===== config.mk =====
export PLATFORM = asap7
export DESIGN_NAME = ex_stage
export DESIGN_NICKNAME = d
export VERILOG_FILES = /design/src/rtl/ex_stage.sv
export SDC_FILE = /design/constraint.sdc
export NUM_CORES = 1
export LEC_CHECK = 0
export BUFFER_PORTS_ARGS = -buffer_cell BUFx4_ASAP7_75t_R
export CAP_MARGIN = 25
export CORE_UTILIZATION = 56
export CORNER = BC
export CTS_BUF_LIST = BUFx8_ASAP7_75t_R BUFx16f_ASAP7_75t_R
export CTS_CLUSTER_SIZE = 14
export DETAILED_ROUTE_END_ITERATION = 6
export PLACE_DENSITY = 0.82
export SYNTH_ARGS = -nofsm -noshare
export SYNTH_HDL_FRONTEND = slang
export SYNTH_SLANG_ARGS = --single-unit

===== constraint.sdc =====
# times in ps, capacitances in fF
create_clock -name clk -period 262 [get_ports clk]
set_input_delay 52.4 -clock clk [delete_from_list [all_inputs] [get_ports clk]]
set_output_delay 52.4 -clock clk [all_outputs]
set_load 1 [all_outputs]

===== src/rtl/ex_stage.sv =====
`default_nettype none
// ============================================================================
// Module   : ex_stage
// Brief    : MIPS32 execute stage: id/ex register, logic/move ops, HI/LO, ex/mem register.
// Revision : 1.0
// ============================================================================
module ex_stage #(
    parameter int DATA_W  = 32,
    parameter int RADDR_W = 5
) (
    input  logic               clk,
    input  logic               rst,
    input  logic               stall,
    input  logic               flush,
    input  logic [7:0]         id_aluop,
    input  logic [2:0]         id_alusel,
    input  logic [DATA_W-1:0]  id_reg1,
    input  logic [DATA_W-1:0]  id_reg2,
    input  logic [RADDR_W-1:0] id_waddr,
    input  logic               id_wr_en,
    output logic               ex_wr_en,
    output logic [RADDR_W-1:0] ex_waddr,
    output logic [DATA_W-1:0]  ex_wdata,
    output logic               mem_wr_en,
    output logic [RADDR_W-1:0] mem_waddr,
    output logic [DATA_W-1:0]  mem_wdata,
    output logic [DATA_W-1:0]  hi_out,
    output logic [DATA_W-1:0]  lo_out
);

    localparam logic [7:0] c_OP_AND  = 8'b0010_0100;
    localparam logic [7:0] c_OP_OR   = 8'b0010_0101;
    localparam logic [7:0] c_OP_XOR  = 8'b0010_0110;
    localparam logic [7:0] c_OP_NOR  = 8'b0010_0111;
    localparam logic [7:0] c_OP_MOVZ = 8'b0000_1010;
    localparam logic [7:0] c_OP_MOVN = 8'b0000_1011;
    localparam logic [7:0] c_OP_MFHI = 8'b0001_0000;
    localparam logic [7:0] c_OP_MTHI = 8'b0001_0001;
    localparam logic [7:0] c_OP_MFLO = 8'b0001_0010;
    localparam logic [7:0] c_OP_MTLO = 8'b0001_0011;

    localparam logic [2:0] c_SEL_LOGIC = 3'b001;
    localparam logic [2:0] c_SEL_MOVE  = 3'b011;

    logic [7:0]         r_aluop;
    logic [2:0]         r_alusel;
    logic [DATA_W-1:0]  r_reg1;
    logic [DATA_W-1:0]  r_reg2;
    logic [RADDR_W-1:0] r_waddr;
    logic               r_wr_en;
    logic [DATA_W-1:0]  r_hi;
    logic [DATA_W-1:0]  r_lo;
    logic               r_mem_wr_en;
    logic [RADDR_W-1:0] r_mem_waddr;
    logic [DATA_W-1:0]  r_mem_wdata;
    logic [DATA_W-1:0]  w_result;

    // id/ex register: flush beats stall so a bubble can be forced while held.
    always_ff @(posedge clk) begin
        if (rst || flush) begin
            r_aluop  <= '0;
            r_alusel <= '0;
            r_reg1   <= '0;
            r_reg2   <= '0;
            r_waddr  <= '0;
            r_wr_en  <= 1'b0;
        end else if (!stall) begin
            r_aluop  <= id_aluop;
            r_alusel <= id_alusel;
            r_reg1   <= id_reg1;
            r_reg2   <= id_reg2;
            r_waddr  <= id_waddr;
            r_wr_en  <= id_wr_en;
        end
    end

    always_comb begin
        w_result = '0;
        if (r_alusel == c_SEL_LOGIC) begin
            case (r_aluop)
                c_OP_AND: w_result = r_reg1 & r_reg2;
                c_OP_OR:  w_result = r_reg1 | r_reg2;
                c_OP_XOR: w_result = r_reg1 ^ r_reg2;
                c_OP_NOR: w_result = ~(r_reg1 | r_reg2);
                default:  w_result = '0;
            endcase
        end else if (r_alusel == c_SEL_MOVE) begin
            case (r_aluop)
                c_OP_MFHI: w_result = r_hi;
                c_OP_MFLO: w_result = r_lo;
                c_OP_MOVZ,
                c_OP_MOVN: w_result = r_reg1;
                default:   w_result = '0;
            endcase
        end
    end

    // A following MFHI/MFLO reads the register directly, so the write lands first.
    always_ff @(posedge clk) begin
        if (rst) begin
            r_hi <= '0;
            r_lo <= '0;
        end else if (!stall) begin
            if (r_aluop == c_OP_MTHI) r_hi <= r_reg1;
            if (r_aluop == c_OP_MTLO) r_lo <= r_reg1;
        end
    end

    always_ff @(posedge clk) begin
        if (rst || stall) begin
            r_mem_wr_en <= 1'b0;
            r_mem_waddr <= '0;
            r_mem_wdata <= '0;
        end else begin
            r_mem_wr_en <= r_wr_en;
            r_mem_waddr <= r_waddr;
            r_mem_wdata <= w_result;
        end
    end

    assign ex_wr_en  = r_wr_en;
    assign ex_waddr  = r_waddr;
    assign ex_wdata  = w_result;
    assign mem_wr_en = r_mem_wr_en;
    assign mem_waddr = r_mem_waddr;
    assign mem_wdata = r_mem_wdata;
    assign hi_out    = r_hi;
    assign lo_out    = r_lo;

endmodule
`default_nettype wire

[Word level (Yosys, flattened, before mapping)]
Index checks and enable logic that the tools add are counted.
Operators by class
  eq/ne operators: 12
  mux-type cells: 4
  bitwise operators: 5
  reductions and logical operators: 5
Operator list (number)
  case mux 32 bit (4 select lines): 1
  case mux 32 bit (3 select lines): 1
  two-way mux 32 bit: 2
  AND 32 bit: 1
  equality test 8 x 5 -> 1 bit, second input constant: 4
  equality test 8 x 6 -> 1 bit, second input constant: 4
  NOT 32 bit: 1
  OR 32 bit: 1
  XOR 32 bit: 1
  equality test 8 x 4 -> 1 bit, second input constant: 2
  AND reduction 2 bit: 2
  equality test 3 x 1 -> 1 bit, second input constant: 1
  equality test 3 x 2 -> 1 bit, second input constant: 1
  logical OR 1 bit: 2
  OR reduction 2 bit: 1
  NOT 1 bit: 1
Storage, ports and cells
  flip-flop bits (word level): 183
  bits of input ports: 85
  output and inout bits: 140
  word-level logic and storage cells: 37

[Logic depth before layout (Yosys ltp)]
  depth in word-level cells: 5
  gate-level depth with buffers: 7
  mapped depth without buffers: 5

[Least setup slack after synthesis]
OpenSTA, ideal clock, no wires.
  path kind: reg2out
  start point: register r_aluop[7]
  end point: output ex_wdata[12]
  data arrival time: 189.5 ps
  data required time: 209.6 ps
  slack: 20.1 ps
  cell stages (with the launch flop): 7
  buffers on the path: 2
  path through: DFFHQNx1 -> AND4x2 -> AND4x2 -> OA21x2 -> BUFx6f -> AO32x1 -> BUFx6f
On the way
  longest elaborated chain between the ends: 5
  elaborated cells between the ends (all ways): 13
  those cells by class: 8 x eq/ne; 4 x mux; 1 x reduce/logical
Ends and longest elaborated chain
  start: declaration: line 45  | logic [7:0] r_aluop;
  start signal: assignment: line 68  | r_aluop <= id_aluop;
  equality test 8 x 4 -> 1 bit: line 88  | case (r_aluop)
  OR reduction 2 bit: line 88
  case mux 32 bit (3 select lines): line 88
  two-way mux 32 bit: line 87  | end else if (r_alusel == c_SEL_MOVE) begin
  two-way mux 32 bit *: line 79  | if (r_alusel == c_SEL_LOGIC) begin
  end: declaration: line 23  | output logic [DATA_W-1:0] ex_wdata,
Every way passes the cells marked *; elsewhere a longest branch is shown, timed or not.

[Worst setup path in the final report]
  start point: register r_aluop[0]
  end point: output ex_wdata[4]
Same word-level chain as after synthesis.

==> results.py <==
metrics = {
    "status": {
        "status": "finished with violations",
        "violations": "negative setup slack",
    },
    "placed_design": {
        "hpwl_mm": 2.302,
        "io_buffers": 224,
        "place_inst": 1344,
        "gp_congestion": 0.5689,
    },
    "global_routing": {
        "grt_pass1_vias": 9822,
        "overflow": 0,
        "grt_max_degree": 65,
        "grt_usage_pct": 12.43,
        "grt_pass1_wl_mm": 5.093,
    },
    "power_and_ir_drop": {
        "leakage_uw": 0.1335,
        "power_uw": 2557,
        "pwr_density_cell_nw_per_um2": 14940,
        "ir_drop_uv": 7310,
    },
    "floorplanning": {
        "fp.dieH_microns": 17.82,
        "io_pins": 225,
        "coreArea_sq_um": 246.9,
        "die_area_sq_um": 317.5,
        "initial_core_util_pct": 56.75,
        "rows": 58,
        "die_w_microns": 17.82,
    },
    "sta": {
        "fin_crit_sh_pct": 118.1,
        "finalSetupViolations": 32,
        "final.setup.tns_ps": -1436,
        "worst_slew_pin_slew_ps": 127.2,
        "timing.slew.headroom_pct": 60.26,
        "final_hold_viol_count": 0,
        "maxSlewViolCount": 0,
        "rsz0062_at_grt": "yes",
        "fmax_ghz": 3.231,
        "fin_skew_ps": 4.690,
        "period_needed_ps": 309.5,
        "setup_ws_ps": -47.51,
    },
    "worst_setup_path": {
        "rrSetupSlack_ps": 8,
        "worst_setup_path_start_kind": "flop",
        "end_kind": "output pin",
        "crit_path_start": "r_aluop[0]$_SDFFE_PP0N_",
        "cp_data_arrival_time_ps": 257,
        "rr_startpoint": "r_aluop[0]$_SDFFE_PP0N_",
        "cp_cell_sequence": "AND3x4 > AND5x2 > BUFx6f > AO222x2 > AO32x1 > BUFx4f",
        "crit_required_ps": 210,
        "slowest_stage": "DFFHQNx2",
        "path_class": "reg -> out",
        "cpPeakStageDelay_ps": 55,
        "critPathMaxFanout": 6,
    },
    "route": {
        "ant_nets": 0,
        "drc": 0,
        "routedWlPerCell_microns": 2.380,
        "vias": 10777,
        "vias_per_cell": 7.714,
        "routed_wl_mm": 3.325,
        "first_iter_violations": 272,
        "firstDrtPassIters": 6,
    },
    "final_layout": {
        "drive_gt1_share_pct": 53.32,
        "final_core_util_pct": 69.33,
        "diodes": 0,
        "mostFrequentLayoutCell": "BUFx4",
        "fillers": 1169,
        "syn2layout_area_growth_pct": 22.17,
        "mostFrequentLayoutCells": "194 x BUFx4, 181 x DFFHQNx1, 150 x INVx1, 144 x OA211x2, 70 x NAND2x1",
        "num-nets-final": 1353,
        "instances_no_fill": 1397,
    },
    "synthesis": {
        "syn_nets": 1167,
        "ys_types": 26,
        "synth_comb_area_leader": "compound AO/OA/AOI/OAI gates",
        "netlist_area_sq_um": 140.1,
        "ys_seq_area_share_pct": 38.08,
        "synth_xor_area_share_pct": 3.662,
        "yosys_warnings": 1,
        "yosys.area_share.simple_pct": 19.70,
        "netlist_instances": 1082,
        "synthAdderAreaFrac_pct": 2.997,
        "synth.ff_latch_count": 183,
        "avgSynthCellArea_sq_um": 0.1295,
        "synth_compound_area_share_pct": 22.73,
    },
    "cts": {
        "cts_tree": "built",
        "cts_buffers": 17,
        "htreeDepth": 4,
        "path_clk_slew_ps": 13,
        "cts_max_path_buffers": 2,
        "cts_sinks": 183,
        "cts-root-buf": "BUFx8",
        "clk_latency_ps": 59,
    },
    "job": {
        "maxCapViolations": 0,
    },
    "worst_hold_path": {
        "min_from": "id_reg2[1]",
        "min_path_type": "in -> reg",
    },
}
final timing paths:
path                                  end  cells past startpoint
setup / recovery              ex_wdata[4]                      6
setup reg to reg  hi_out[28]$_SDFFE_PP0P_                      7
hold / removal     r_reg2[1]$_SDFFE_PP0N_                      2
hold reg to reg   mem_waddr[4]$_SDFF_PP0_                      2
layout make-up:
cell class / count / area (sq um) / area share (%)
inverter: 151 / 6.648 / 3.884
timing repair buffer: 289 / 31.08 / 18.16
multi-input combinational: 626 / 69.09 / 40.36
tap: 116 / 3.383 / 1.976
clock inverter: 12 / 1.473 / 0.8602
clock buffer: 20 / 6.124 / 3.577
sequential: 183 / 53.39 / 31.19
where the power goes:
group / internal (uW) / switching [uW]
Sequential: 1080 / 24.7
Combinational: 160 / 120
Clock: 695 / 477
layer usage:
metal  share of wire [%]  GRT usage [%]  routed length [microns]
M4                    14          4.497                      481
M5                   4.5          4.093                      148
M2                    33          27.65                     1105
M6                     0              0                        0
M7                     0              0                        0
M3                    48          24.65                     1590
Yosys cell counts, drive strengths merged:
cell type  number  area (sq um)
AND3           35         3.062
BUF           122         11.37
OR2            50         4.374
INV           151         6.605
OAI22           4        0.5832
AND4            5        0.5395
OA211         144         16.80
AO221          12         1.750
XOR2           32         5.132
AO32           32         3.732
OR3            32         2.799
AO21           65         5.686
AO222          16         2.799
MAJ            32         4.199
NAND2          70         6.124
AND2           73         8.194
OR5             2        0.2333
NOR2            2        0.1750
DFFHQN        183         53.36
OA21            5        0.5103
AND5           15         2.100
per-stage QoR:
| step | worst slack [ps] | cell area (sq um) | hold WS (ps) |
|---|---|---|---|
| 6_report | -47.51 | 171.2 | 17.55 |
| 5_1_grt | -54.64 | 171.2 | 14.98 |
| 4_1_cts | -48.33 | 169.4 | 15.62 |
| 3_5_place_dp | 8.644 | 160.2 | 46.11 |
| 3_3_place_gp | 10.95 | 160.2 | 45.36 |
| 2_1_floorplan | 20.14 | 140.1 | 47.13 |
timing repair:
item	in CTS	in global routing
hold buffers	0	0
resized for setup	35	22
pin swaps	7	32
setup buffers	4	11
endpoints found under the setup margin	32	53
cloned	5	1
critical path, delay by kind of cell (launching register included):
kind	cells	cell delay, ps
compound gates	2	56
flops	1	55
simple gates	2	49
buf+inv	2	35
logic make-up (layout without fill, tap and decap cells):
kind of cell | Yosys count | in the layout
DFF | 183 | 183
and+or+nand+nor | 284 | 284
adders and majority gates | 32 | 32
buffers and inverters | 273 | 472
AOI/OAI and AO/OA | 278 | 278
xor gates and xnor gates | 32 | 32
flip-flops by register name, summed over array words and instances, names as in the netlist:
name,flops
hi_out,32
lo_out,32
ex_waddr,5
r_aluop,8
mem_wdata,32
mem_waddr,5
r_reg2,32
r_reg1,32
mem_wr_en,1
ex_wr_en,1
r_alusel,3
No activity file was read; power rests on OpenSTA's default activity.
